===== src/rtl/lif_pkg.sv =====
// rtl/lif_pkg.sv - shared types, FSM encoding and ring-index helpers for lif_sched
//
// Contents:
//   W              default per-cell state width
//   lif_state_t    one cell's state word
//   sched_state_e  scheduler FSM encoding
//   idx_left       ring predecessor of a cell index (0 wraps to n-1)
//   idx_right      ring successor of a cell index (n-1 wraps to 0)
package lif_pkg;

  localparam int W = 4;

  typedef logic [W-1:0] lif_state_t;

  typedef enum logic [2:0] {
    S_IDLE    = 3'd0,
    S_ISSUE   = 3'd1,
    S_CAPTURE = 3'd2,
    S_COMMIT  = 3'd3,
    S_DONE    = 3'd4
  } sched_state_e;

  function automatic int idx_left(input int i, input int n);
    return (i == 0) ? n - 1 : i - 1;
  endfunction

  function automatic int idx_right(input int i, input int n);
    return (i == n - 1) ? 0 : i + 1;
  endfunction

endpackage


===== src/rtl/lif_state_bank.sv =====
// rtl/lif_state_bank.sv - committed/shadow cell storage with load, capture, commit and ring reads
//
// Ports:
//   clk, rst_n          clock, synchronous active-low reset
//   load_en_i           write load_data_i into committed cell load_idx_i (already gated to IDLE)
//   load_idx_i          cell index for load; indices >= N_CELLS are dropped
//   load_data_i         value for load
//   cap_en_i            write cap_data_i into shadow cell rd_idx_i
//   cap_data_i          update-cell result
//   commit_i            copy every shadow cell into the committed array in one edge
//   rd_idx_i            current cell index for neighbour reads and capture
//   left_o/mid_o/right_o committed states of cells idx-1, idx, idx+1 (ring)
//   state_flat_o        committed states, cell i at [i*W +: W]
module lif_state_bank #(
  parameter  int N_CELLS = 4,
  parameter  int W       = 4,
  localparam int IW      = $clog2(N_CELLS)
) (
  input  logic                 clk,
  input  logic                 rst_n,
  input  logic                 load_en_i,
  input  logic [IW-1:0]        load_idx_i,
  input  logic [W-1:0]         load_data_i,
  input  logic                 cap_en_i,
  input  logic [W-1:0]         cap_data_i,
  input  logic                 commit_i,
  input  logic [IW-1:0]        rd_idx_i,
  output logic [W-1:0]         left_o,
  output logic [W-1:0]         mid_o,
  output logic [W-1:0]         right_o,
  output logic [N_CELLS*W-1:0] state_flat_o
);
  import lif_pkg::*;

  logic [W-1:0]  cur_q [N_CELLS];
  logic [W-1:0]  nxt_q [N_CELLS];
  logic [IW-1:0] left_idx;
  logic [IW-1:0] right_idx;

  assign left_idx  = IW'(idx_left(int'(rd_idx_i), N_CELLS));
  assign right_idx = IW'(idx_right(int'(rd_idx_i), N_CELLS));

  assign left_o  = cur_q[left_idx];
  assign mid_o   = cur_q[rd_idx_i];
  assign right_o = cur_q[right_idx];

  // Loads only happen in IDLE and commits only in COMMIT, so the two never collide.
  always_ff @(posedge clk) begin
    if (!rst_n) begin
      for (int i = 0; i < N_CELLS; i++) begin
        cur_q[i] <= '0;
        nxt_q[i] <= '0;
      end
    end else begin
      if (load_en_i && (int'(load_idx_i) < N_CELLS)) begin
        cur_q[load_idx_i] <= load_data_i;
      end
      if (commit_i) begin
        for (int i = 0; i < N_CELLS; i++) begin
          cur_q[i] <= nxt_q[i];
        end
      end
      if (cap_en_i) begin
        nxt_q[rd_idx_i] <= cap_data_i;
      end
    end
  end

  for (genvar g = 0; g < N_CELLS; g++) begin : g_flat
    assign state_flat_o[g*W +: W] = cur_q[g];
  end

endmodule


===== src/rtl/lif_sched.sv =====
// rtl/lif_sched.sv - time-multiplexes one registered LIF update cell over a ring of cells
//
// Ports:
//   clk, rst_n            clock, synchronous active-low reset
//   load_en_i/load_idx_i/load_data_i  host load of a committed cell (IDLE only)
//   start_i               launch a run (IDLE only); samples gen_count_i and ext_in_i
//   gen_count_i           number of generations to run
//   ext_in_i              external stimulus, held in ext_q for the whole run
//   busy_o                high in every state but IDLE
//   done_o                one-cycle pulse at run completion
//   state_flat_o          committed cell states, cell i at [i*W +: W]
//   upd_in1_o..upd_in4_o  operands: left neighbour, self, right neighbour, ext
//   upd_out_i             update-cell result, valid the cycle after ISSUE
module lif_sched #(
  parameter  int N_CELLS = 4,
  parameter  int W       = 4,
  parameter  int GEN_W   = 8,
  localparam int IW      = $clog2(N_CELLS)
) (
  input  logic                 clk,
  input  logic                 rst_n,
  input  logic                 load_en_i,
  input  logic [IW-1:0]        load_idx_i,
  input  logic [W-1:0]         load_data_i,
  input  logic                 start_i,
  input  logic [GEN_W-1:0]     gen_count_i,
  input  logic [W-1:0]         ext_in_i,
  output logic                 busy_o,
  output logic                 done_o,
  output logic [N_CELLS*W-1:0] state_flat_o,
  output logic [W-1:0]         upd_in1_o,
  output logic [W-1:0]         upd_in2_o,
  output logic [W-1:0]         upd_in3_o,
  output logic [W-1:0]         upd_in4_o,
  input  logic [W-1:0]         upd_out_i
);
  import lif_pkg::*;

  sched_state_e   state_q, state_d;
  logic [IW-1:0]  idx_q, idx_d;
  logic [GEN_W-1:0] rem_q, rem_d;
  logic [W-1:0]   ext_q, ext_d;
  logic [W-1:0]   op1_q, op2_q, op3_q, op4_q;

  logic           load_ok, cap_en, commit, issue;
  logic [W-1:0]   rd_left, rd_mid, rd_right;
  logic           last_cell;

  assign last_cell = (idx_q == IW'(N_CELLS - 1));

  lif_state_bank #(
    .N_CELLS (N_CELLS),
    .W       (W)
  ) u_bank (
    .clk          (clk),
    .rst_n        (rst_n),
    .load_en_i    (load_ok),
    .load_idx_i   (load_idx_i),
    .load_data_i  (load_data_i),
    .cap_en_i     (cap_en),
    .cap_data_i   (upd_out_i),
    .commit_i     (commit),
    .rd_idx_i     (idx_q),
    .left_o       (rd_left),
    .mid_o        (rd_mid),
    .right_o      (rd_right),
    .state_flat_o (state_flat_o)
  );

  // FSM state register
  always_ff @(posedge clk) begin
    if (!rst_n) state_q <= S_IDLE;
    else        state_q <= state_d;
  end

  // FSM next state
  always_comb begin
    state_d = state_q;
    case (state_q)
      S_IDLE:    if (start_i) state_d = (gen_count_i == '0) ? S_DONE : S_ISSUE;
      S_ISSUE:   state_d = S_CAPTURE;
      S_CAPTURE: state_d = last_cell ? S_COMMIT : S_ISSUE;
      S_COMMIT:  state_d = (rem_q == GEN_W'(1)) ? S_DONE : S_ISSUE;
      S_DONE:    state_d = S_IDLE;
      default:   state_d = S_IDLE;
    endcase
  end

  // FSM outputs and datapath strobes
  always_comb begin
    busy_o  = (state_q != S_IDLE);
    done_o  = (state_q == S_DONE);
    load_ok = (state_q == S_IDLE) && load_en_i;
    issue   = (state_q == S_ISSUE);
    cap_en  = (state_q == S_CAPTURE);
    commit  = (state_q == S_COMMIT);
  end

  // Counters and latched stimulus; COMMIT is only reached with rem >= 1, so no wrap.
  always_comb begin
    idx_d = idx_q;
    rem_d = rem_q;
    ext_d = ext_q;
    if ((state_q == S_IDLE) && start_i) begin
      rem_d = gen_count_i;
      ext_d = ext_in_i;
      idx_d = '0;
    end
    if (cap_en && !last_cell) idx_d = idx_q + 1'b1;
    if (commit) begin
      rem_d = rem_q - 1'b1;
      idx_d = '0;
    end
  end

  always_ff @(posedge clk) begin
    if (!rst_n) begin
      idx_q <= '0;
      rem_q <= '0;
      ext_q <= '0;
      op1_q <= '0;
      op2_q <= '0;
      op3_q <= '0;
      op4_q <= '0;
    end else begin
      idx_q <= idx_d;
      rem_q <= rem_d;
      ext_q <= ext_d;
      if (issue) begin
        op1_q <= rd_left;
        op2_q <= rd_mid;
        op3_q <= rd_right;
        op4_q <= ext_q;
      end
    end
  end

  // Operands must be live during ISSUE so the registered cell answers in CAPTURE;
  // elsewhere they replay the last ISSUE values.
  assign upd_in1_o = issue ? rd_left  : op1_q;
  assign upd_in2_o = issue ? rd_mid   : op2_q;
  assign upd_in3_o = issue ? rd_right : op3_q;
  assign upd_in4_o = issue ? ext_q    : op4_q;

endmodule


===== config.mk =====
export PLATFORM = ihp-sg13g2
export DESIGN_NAME = lif_sched
export DESIGN_NICKNAME = d
export VERILOG_FILES = /design/src/rtl/lif_pkg.sv /design/src/rtl/lif_state_bank.sv /design/src/rtl/lif_sched.sv
export SDC_FILE = /design/constraint.sdc
export NUM_CORES = 1
export LEC_CHECK = 0
export BUFFER_PORTS_ARGS = -buffer_cell sg13g2_buf_2
export CORE_ASPECT_RATIO = 0.8
export CORE_MARGIN = 30
export CORE_UTILIZATION = 55
export DETAILED_ROUTE_END_ITERATION = 6
export PLACE_DENSITY = 0.79
export SETUP_SLACK_MARGIN = 0.2
export SLEW_MARGIN = 5
export SYNTH_ARGS = -nofsm -noshare
export SYNTH_HDL_FRONTEND = slang
export SYNTH_SLANG_ARGS = --single-unit

===== constraint.sdc =====
create_clock -name clk -period 2.1 [get_ports clk]
set_input_delay 0.105 -clock clk [delete_from_list [all_inputs] [get_ports clk]]
set_output_delay 0.105 -clock clk [all_outputs]
set_load 0.005 [all_outputs]

===== ihp-sg13g2_excerpts/config.mk =====
# From ihp-sg13g2/config.mk (excerpt)
# The design's config.mk overrides what is set with ?=.
export DONT_USE_CELLS += \
sg13g2_lgcp_1 \
sg13g2_sighold \
sg13g2_slgcp_1 \
sg13g2_dfrbp_2
export MIN_ROUTING_LAYER    ?= Metal2
export MAX_ROUTING_LAYER    ?= Metal5

===== ihp-sg13g2_excerpts/tech.lef =====
# From ihp-sg13g2/lef/sg13g2_tech.lef (excerpt)
LAYER Metal1
  TYPE ROUTING ;
  DIRECTION HORIZONTAL ;
  PITCH 0.42 ;
  WIDTH 0.16 ;
END Metal1
LAYER Metal2
  TYPE ROUTING ;
  DIRECTION VERTICAL ;
  PITCH 0.48 ;
  WIDTH 0.20 ;
END Metal2
LAYER Metal3
  TYPE ROUTING ;
  DIRECTION HORIZONTAL ;
  PITCH 0.42 ;
  WIDTH 0.20 ;
END Metal3
LAYER Metal4
  TYPE ROUTING ;
  DIRECTION VERTICAL ;
  PITCH 0.48 ;
  WIDTH 0.20 ;
END Metal4
LAYER Metal5
  TYPE ROUTING ;
  DIRECTION HORIZONTAL ;
  PITCH 0.42 ;
  WIDTH 0.20 ;
END Metal5
# From ihp-sg13g2/lef/sg13g2_stdcell.lef (excerpt)
SITE CoreSite
  CLASS CORE ;
  SIZE 0.48 BY 3.78 ;
END CoreSite

===== ihp-sg13g2_excerpts/setRC.tcl =====
# From ihp-sg13g2/setRC.tcl (excerpt)
# kohm/um and pF/um, for estimates until the routed wires are extracted.
set_layer_rc -layer Metal2 -resistance 2.53519E-03 -capacitance 1.69121E-04
set_layer_rc -layer Metal3 -resistance 1.54329E-03 -capacitance 1.82832E-04
set_layer_rc -layer Metal4 -resistance 6.31424E-04 -capacitance 1.66454E-04
set_layer_rc -layer Metal5 -resistance 6.84051E-04 -capacitance 8.57431E-05
set_wire_rc -signal -resistance 2.07259E-03 -capacitance 1.73072E-04
set_wire_rc -clock -resistance 2.48603E-03 -capacitance 1.44812E-04

===== ihp-sg13g2_excerpts/cells.lib =====
/* Excerpt of the cell library that the flow read, with its values unchanged. It holds, for a
   selection of cell families, the type with the most instances after synthesis. It also covers part
   of the worst setup path after synthesis. Some of that path's arcs have their delay table, in
   full. Further tables are examples, with their first few index points only. Other cells,
   attributes and tables are omitted. */
/* ihp-sg13g2/lib/sg13g2_stdcell_typ_1p20V_25C.lib */
library (sg13g2_stdcell_typ_1p20V_25C) {
  delay_model : table_lookup;
  capacitive_load_unit (1,pf);
  leakage_power_unit : "1pW";
  time_unit : "1ns";
  voltage_unit : "1V";
  nom_temperature : 25;
  nom_voltage : 1.2;
  operating_conditions (sg13g2_stdcell_typ_1p20V_25C) {
    process : 1;
    temperature : 25;
    voltage : 1.2;
  }
  power_lut_template (POWER_7x7ds1) {
    variable_1 : input_transition_time;
    variable_2 : total_output_net_capacitance;
  }
  lu_table_template (TIMING_DELAY_7x7ds1) {
    variable_1 : input_net_transition;
    variable_2 : total_output_net_capacitance;
  }
  power_lut_template (passive_POWER_7x1ds1) {
    variable_1 : input_transition_time;
  }
  cell (sg13g2_and2_1) {
    area : 9.072;
    cell_leakage_power : 137.61;
    pin (X) {
      direction : "output";
      function : "(A*B)";
    }
    pin (A) {
      direction : "input";
      capacitance : 0.00254256;
    }
    pin (B) {
      direction : "input";
      capacitance : 0.00253612;
    }
  }
  cell (sg13g2_buf_8) {
    area : 23.5872;
    pin (X) {
      direction : "output";
      function : "A";
      timing () {
        related_pin : "A";
        timing_sense : positive_unate;
        timing_type : combinational;
        cell_rise (TIMING_DELAY_7x7ds1) {
          index_1 ("0.0186, 0.0966, 0.174, 0.3294, 0.6408, 1.263, 2.5074");
          index_2 ("0.001, 0.1872, 0.312, 0.5184, 0.864, 1.44, 2.4");
          values ( \
            "0.0558704, 0.128711, 0.172578, 0.244419, 0.365035, 0.565099, 0.898737", \
            "0.0936785, 0.167695, 0.211413, 0.283443, 0.403843, 0.604508, 0.938082", \
            "0.118276, 0.194256, 0.23788, 0.309986, 0.430223, 0.630608, 0.964049", \
            "0.153844, 0.234287, 0.277558, 0.348997, 0.468887, 0.668695, 1.00243", \
            "0.202884, 0.292883, 0.335451, 0.406911, 0.526009, 0.725633, 1.05896", \
            "0.269509, 0.377137, 0.419155, 0.489546, 0.608051, 0.806617, 1.13888", \
            "0.359444, 0.487487, 0.536873, 0.606497, 0.725066, 0.923544, 1.25452" \
          );
        }
      }
    }
    pin (A) {
      direction : "input";
      capacitance : 0.00856578;
    }
  }
  cell (sg13g2_dfrbpq_1) {
    area : 48.9888;
    cell_leakage_power : 510.516;
    pin (Q) {
      direction : "output";
      function : "IQ";
      timing () {
        related_pin : "CLK";
        timing_sense : non_unate;
        timing_type : rising_edge;
        cell_rise (TIMING_DELAY_7x7ds1) {
          index_1 ("0.0186, 0.0966, 0.174, 0.3294, 0.6408, 1.263, 2.5074");
          index_2 ("0.001, 0.0234, 0.039, 0.0648, 0.108, 0.18, 0.3");
          values ( \
            "0.156312, 0.221556, 0.264872, 0.336742, 0.456284, 0.655461, 0.98727", \
            "0.193883, 0.259702, 0.303134, 0.374646, 0.494267, 0.693571, 1.02603", \
            "0.219552, 0.28525, 0.328671, 0.400172, 0.519756, 0.718981, 1.05283", \
            "0.258003, 0.323679, 0.367198, 0.438686, 0.558207, 0.75734, 1.0894", \
            "0.313349, 0.378983, 0.422406, 0.494019, 0.613563, 0.812697, 1.14462", \
            "0.389671, 0.455303, 0.498808, 0.570266, 0.689911, 0.889149, 1.22102", \
            "0.492522, 0.55849, 0.601935, 0.673454, 0.793027, 0.992345, 1.32417" \
          );
        }
      }
    }
    pin (CLK) {
      direction : "input";
      capacitance : 0.00276968;
      internal_power () {
        rise_power (passive_POWER_7x1ds1) {
          index_1 ("0.0186, 0.0966");
          values ( \
            "0.0110468, 0.0106605" \
          );
        }
      }
    }
    pin (D) {
      direction : "input";
      capacitance : 0.00141962;
    }
    pin (RESET_B) {
      direction : "input";
      capacitance : 0.00508666;
    }
    ff (IQ,IQN) {
      clear : "RESET_B'";
      clocked_on : "CLK";
      next_state : "D";
    }
  }
  cell (sg13g2_inv_1) {
    area : 5.4432;
    pin (Y) {
      direction : "output";
      function : "!(A)";
      timing () {
        related_pin : "A";
        timing_sense : negative_unate;
        timing_type : combinational;
        cell_fall (TIMING_DELAY_7x7ds1) {
          index_1 ("0.0186, 0.0966, 0.174, 0.3294, 0.6408, 1.263, 2.5074");
          index_2 ("0.001, 0.0234, 0.039, 0.0648, 0.108, 0.18, 0.3");
          values ( \
            "0.0198838, 0.0721482, 0.106608, 0.163526, 0.258838, 0.417664, 0.68239", \
            "0.0396842, 0.11785, 0.155482, 0.21366, 0.309006, 0.467732, 0.732414", \
            "0.0504068, 0.151895, 0.196172, 0.259858, 0.357974, 0.517016, 0.781368", \
            "0.0639681, 0.20284, 0.259958, 0.33725, 0.447722, 0.613551, 0.87889", \
            "0.0825663, 0.278092, 0.355484, 0.457674, 0.59548, 0.788178, 1.07181", \
            "0.10692, 0.382434, 0.493138, 0.633677, 0.820791, 1.06594, 1.40599", \
            "0.138582, 0.518518, 0.678865, 0.883179, 1.1421, 1.4823, 1.92415" \
          );
        }
      }
    }
    pin (A) {
      direction : "input";
      capacitance : 0.00286745;
    }
  }
  cell (sg13g2_mux2_1) {
    area : 18.144;
    cell_leakage_power : 246.339;
    pin (X) {
      direction : "output";
      function : "(!S*A0)+(S*A1)";
      internal_power () {
        related_pin : "S";
        rise_power (POWER_7x7ds1) {
          index_1 ("0.0186, 0.0966");
          index_2 ("0.001, 0.0234");
          values ( \
            "0.00907677, 0.00945737", \
            "0.00898543, 0.00934673" \
          );
        }
      }
    }
    pin (A0) {
      direction : "input";
      capacitance : 0.00278055;
    }
    pin (A1) {
      direction : "input";
      capacitance : 0.00288461;
    }
    pin (S) {
      direction : "input";
      capacitance : 0.00505031;
    }
  }
  cell (sg13g2_nand3_1) {
    area : 9.072;
    cell_leakage_power : 87.1848;
    pin (Y) {
      direction : "output";
      function : "!(A*B*C)";
    }
    pin (A) {
      direction : "input";
      capacitance : 0.00287977;
    }
    pin (B) {
      direction : "input";
      capacitance : 0.00300949;
    }
    pin (C) {
      direction : "input";
      capacitance : 0.00297917;
    }
  }
}

### After elaboration in Yosys (flattened, before gate mapping)

Memories as Yosys holds them, arrays and structs flattened. A register that Yosys moved wholly into a read port is not among the register bits.
Cells that the tools add are included.

* register bits: 33
* bits in writable memories: 32
* bits of input ports: 26
* output and inout port bits: 34
* word-level logic and storage cells: 77
* memories: 2

* add/sub/neg operators: 4
* eq/ne operators: 8
* mux-type cells: 37
* bitwise gates (word level): 5
* reduce and logical (&&, ||, !) cells: 13

Memories
* u_bank.cur_q: depth 4, width 4, read ports 7, clocked after memory_dff 1, wr ports 4, line lif_state_bank.sv:35 `logic [W-1:0] cur_q [N_CELLS];`
* u_bank.nxt_q: depth 4, width 4, read ports 4, clocked after memory_dff 0, wr ports 4, line lif_state_bank.sv:36 `logic [W-1:0] nxt_q [N_CELLS];`

Operators by type and width (number)
* $mux 4: 10
* $mux 2: 9
* $mux 8: 2
* $mux 1: 12
* $pmux 3 s4: 1
* $mux 3: 3
* $eq 8x1->1 const B: 1
* $logic_not 8->1: 1
* $reduce_or 4->1: 2
* $sub 8x1->8 const B: 1
* $eq 3x2->1 const B: 2
* $add 2x1->2 const B: 2
* $or 1x1->1: 4
* $reduce_bool 2->1: 2
* $eq 3x1->1 const B: 1
* $eq 3x3->1 const B: 1
* $logic_and 1x1->1: 3
* $logic_not 3->1: 1
* $reduce_bool 3->1: 1
* $eq 2x1->1 const B: 1
* $eq 2x2->1 const B: 1
* $logic_not 2->1: 1
* $ne 2x2->1 const B: 1
* $reduce_or 2->1: 1
* other kinds (3): 3

### Longest topological paths before layout

* word-level depth: 7
* mapped depth: 6
* gate-level depth less buffers: 5

### Cells and area by module

A second synthesis with hierarchy kept.

* cell total of the unflattened synthesis: 320
* area total of the unflattened synthesis: 6242.6 sq um

Modules (own cells, without submodules)
* lif_state_bank: times used 1, cells each 152, area each 3180.0 sq um
* lif_sched: times used 1, cells each 168, area each 3062.5 sq um

### Worst setup path before layout

OpenSTA, ideal clock, no wires.

* kind: register -> register
* start: register state_q[0]
* end: register op2_q[0]
* arrival time: 1.017 ns
* required time: 1.983 ns
* setup slack: 0.966 ns
* stages on the path, launching flop included: 6
* cell sequence: dfrbpq_1 inv_1 nor3_2 buf_8 mux2_1 and2_1

* longest elaborated chain between the ends: 2

Ends and longest elaborated chain
* start, declared: line lif_sched.sv:39 `sched_state_e state_q, state_d;`
* start signal, assigned: line lif_sched.sv:73 `else state_q <= state_d;`
* $eq 3x1->1: line lif_sched.sv:94 `issue = (state_q == S_ISSUE);`
* $mux 4
* named net upd_in2_o[0]: line lif_sched.sv:32 `output logic [W-1:0] upd_in2_o,`
* end signal, assigned: line lif_sched.sv:131 `op2_q <= rd_mid;`
* end, declared: line lif_sched.sv:43 `logic [W-1:0] op1_q, op2_q, op3_q, op4_q;`

The timed path passes the listed nets, and every way through them passes these cells.
A chain may end at the register's enable or synchronous reset.

### Worst setup path after layout

* start: register state_q[0]
* end: output port upd_in1_o[2]

* longest elaborated chain between the ends: 2

Ends and longest elaborated chain
* $eq 3x1->1: line lif_sched.sv:94
* $mux 4
* end, declared: line lif_sched.sv:31 `output logic [W-1:0] upd_in1_o,`

No other way between the ends.

### Use of the excerpt's cells after synthesis

Instances and area
* dfrbpq_1: number 67, area of all instances 3282.2 sq um
* and2_1: number 34, area of all instances 308.4 sq um
* mux2_1: number 29, area of all instances 526.2 sq um
* nand3_1: number 27, area of all instances 244.9 sq um
* inv_1: number 9, area of all instances 49.0 sq um
* buf_8: number 1, area of all instances 23.6 sq um
* types not in the excerpt (25): number 167, area of all instances 1950.0 sq um
* all cells: number 334, area of all instances 6384.3 sq um

### Cell delays on the worst setup path before layout

OpenSTA, ideal clock, no wires.

* kind: register -> register
* launch clock arrival: 0.0000 ns

Arc by arc
* dfrbpq_1: arc CLK -> Q, edge in and out rise -> rise, input transition 0.0000 ns, load capacitance 0.0255 pF, arc delay 0.2183 ns, arrival at the output 0.2183 ns
* inv_1: arc A -> Y, edge in and out rise -> fall, input transition 0.1115 ns, load capacitance 0.0166 pF, arc delay 0.0994 ns, arrival at the output 0.3177 ns
* nor3_2: arc A -> Y, edge in and out fall -> rise, input transition 0.0729 ns, load capacitance 0.0444 pF, arc delay 0.2827 ns, arrival at the output 0.6004 ns
* buf_8: arc A -> X, edge in and out rise -> rise, input transition 0.3077 ns, load capacitance 0.0489 pF, arc delay 0.1694 ns, arrival at the output 0.7698 ns
* mux2_1: arc S -> X, edge in and out rise -> fall, input transition 0.0494 ns, load capacitance 0.0075 pF, arc delay 0.1709 ns, arrival at the output 0.9407 ns
* and2_1: arc B -> X, edge in and out fall -> fall, input transition 0.0482 ns, load capacitance 0.0014 pF, arc delay 0.0762 ns, arrival at the output 1.0168 ns

* arrival time: 1.0168 ns
* required time: 1.9828 ns
* setup slack: 0.9660 ns

==> impl_metrics.ini <==
[outcome]
outcome = complete, but fails checks
violations = fanout limit

[synthesis]
yosysWarnings = 1
synth.area.top_cells = dfrbpq_1 51%, mux2_1 8.2%, mux4_1 7.2%
yosys_register_bits = 67
netlist_area_um2 = 6380
synth_cell_types = 31
syn_inst = 334
synth_top_area_frac = 0.514
synth_seq_area_share = 0.514
synth_area_per_cell_um2 = 19.1
yosysTopAreaCell = dfrbpq_1

[critical_path]
reg2reg_depth = 5
reg2reg_setup_slack_ps = 740
worst_ep_arrival_time_ps = 1500
required_ps = 2000
end_kind = output pin
crit_end = upd_in1_o[2]
crit_start = state_q[0]
crit_path_max_fanout = 8
rr_endpoint = rem_q[4]
critPathLaunchType = register
reg2reg_from = state_q[1]
crit_type = register to output pin

[timing]
layout_setup_ws_ps = 498
rsz0062_at_grt = no
final.min_clock_period_ps = 1600
fin_crit_sh = 0.763
worst_pin_slew_ps = 393
setup_viol = 0
hold_viol = 0
drv_fanout = 1
fmax_ghz = 0.624
slew_violations = 0
relSlewSlack = 0.843
setup_tns_ps = 0
clock_skew_ps = 3.76

[die]
placementRows = 25
design.die.area_um2 = 28200
taps = 0
die_h_um = 156
core_area_um2 = 11300
top_level_ports = 60
die_x_um = 180
start_util = 0.563

[routing]
vias = 3116
drtIter0Drc = 233
remaining_drc_errors = 0
viasPerCell = 6.10
routedWlPerCell_um = 27.4
ant_nets = 0
metal2_length_um = 7270
drt_first_pass_iters = 5
dr_wl_metal4_um = 581
wl_metal3_um = 6150
routed_wl_um = 14000

[clock_network]
cts_tree = built
postCtsResizedCells = 0
clock_path_buffers = 2
numCtsBuffers = 17
clkSinkCount = 67
htreeDepth = 4
clk_pin_slew_worst_paths_ps = 30
clock_latency_ps = 330
cts_root_buffer = buf_4

[final_layout]
drive_gt1_frac = 0.168
fin_nets = 526
syn2layout_area_growth_pct = 27.3
design_area_um2 = 8130
fin_cells = 511
mostFrequentLayoutCells = 67 x dfrbpq_1, 67 x tiehi, 59 x buf_2
num_antenna_cells = 0

[hold_path]
hold_class = input port to register

[power_and_ir_drop]
p_leak_nw = 245
p_per_area_nw_per_um2 = 371
p_total_mw = 3.01
irDropWorstVdd_v = 0.00520

[global_routing]
antenna_found_initial = 0
grt_pass1_wl_um = 21000
grt_overflow = 0
grt_pass1_vias = 3188
grtUsageTotal = 0.0659
grt_max_degree = 17

[run]
drv_cap = 0

[place]
placedCellCount = 463
gp_congestion = 0.505
portBuffers = 59
placed_area_um2 = 7400
dp_worst_setup_slack_ps = 668
dp.final_hpwl_um = 10900
[what timing repair did]
item,4_1_cts,5_1_grt
hold buffers,13,0
hold endpoints to repair,25,0
setup buffers,0,5
endpoints found under the setup margin,0,5
[sequential cells by signal, indices dropped and copies added (netlist names), named ones only]
signal	cells
state_q	3
idx_q	2
op1_q	4
rem_q	8
u_bank.cur_q	16
op3_q	4
ext_q	4
op4_q	4
u_bank.nxt_q	16
op2_q	4
[where the power goes]
part / switching (mW) / internal, mW
sequential: 0.0255 / 1.78
clock: 0.377 / 0.592
combinational: 0.126 / 0.115
total: 0.529 / 2.48
[worst min-delay path by stage]
stage | start | end | slack (ps) | cells after the start
CTS | gen_count_i[1] | rem_q[1] | 6 | 3
detailed placement | ext_in_i[1] | ext_q[1] | 280 | 3
floorplan | ext_in_i[0] | ext_q[0] | 210 | 2
global placement | ext_in_i[3] | ext_q[3] | 280 | 3
finish | gen_count_i[3] | rem_q[3] | 20 | 3
global route | gen_count_i[3] | rem_q[3] | 4 | 3
[cells in the mapped netlist]
library cell	number
a21oi_1	19
a221oi_1	3
a22oi_1	14
and2_1	34
and4_1	1
buf_1	15
buf_2	5
buf_8	1
dfrbpq_1	67
inv_1	9
inv_4	1
mux2_1	29
mux4_1	12
nand2_1	21
nand2_2	1
nand2b_1	6
nand3_1	27
nand3b_1	3
nand4_1	14
nor2_1	12
nor2b_1	3
nor2b_2	1
nor3_1	7
nor3_2	4
nor4_1	4
nor4_2	2
o21ai_1	12
or2_1	1
or3_1	2
or4_1	3
tiehi	1
[routing by layer]
metal	track usage	vias to the layer above	part of all wire
Metal5	0	-	0.00014
Metal4	0	2	0.041
Metal2	0.167	1430	0.52
Metal3	0.104	125	0.44
Metal1	-	1559	-
[per-stage QoR]
step                      hold slack [ps]  utilization
after global placement                278        0.653
after floorplan                       211            -
after global routing                 4.34        0.717
after CTS                            5.88        0.712
final                                22.5        0.717
after detailed placement              284        0.653
[final cells by class]
type / count / area (um^2)
clock buffer: 17 / 392
clock inverter: 13 / 70.8
fill: 536 / 3210
inverter: 10 / 59.9
multi-input combinational: 235 / 2860
sequential: 67 / 3280
tie: 67 / 486
timing repair buffer: 102 / 982
[worst max-delay path, stage by stage (launching register included)]
cell and delay, ps:
dfrbpq_1 260, inv_1 150, nor3_2 110, buf_8 110, buf_1 210, mux2_1 230
buf_2 90
[cells by family (layout without fill, tap and decap cells)]
family,count (synthesis),in the layout,synth area share
and+or+nand+nor,146,146,0.219
DFF,67,67,0.514
AOI/OAI and AO/OA,48,48,0.0747
muxes,41,41,0.154
buffers and inverters,31,142,0.0372
other,1,67,0.00114
No activity file was read; power rests on OpenSTA's default activity.
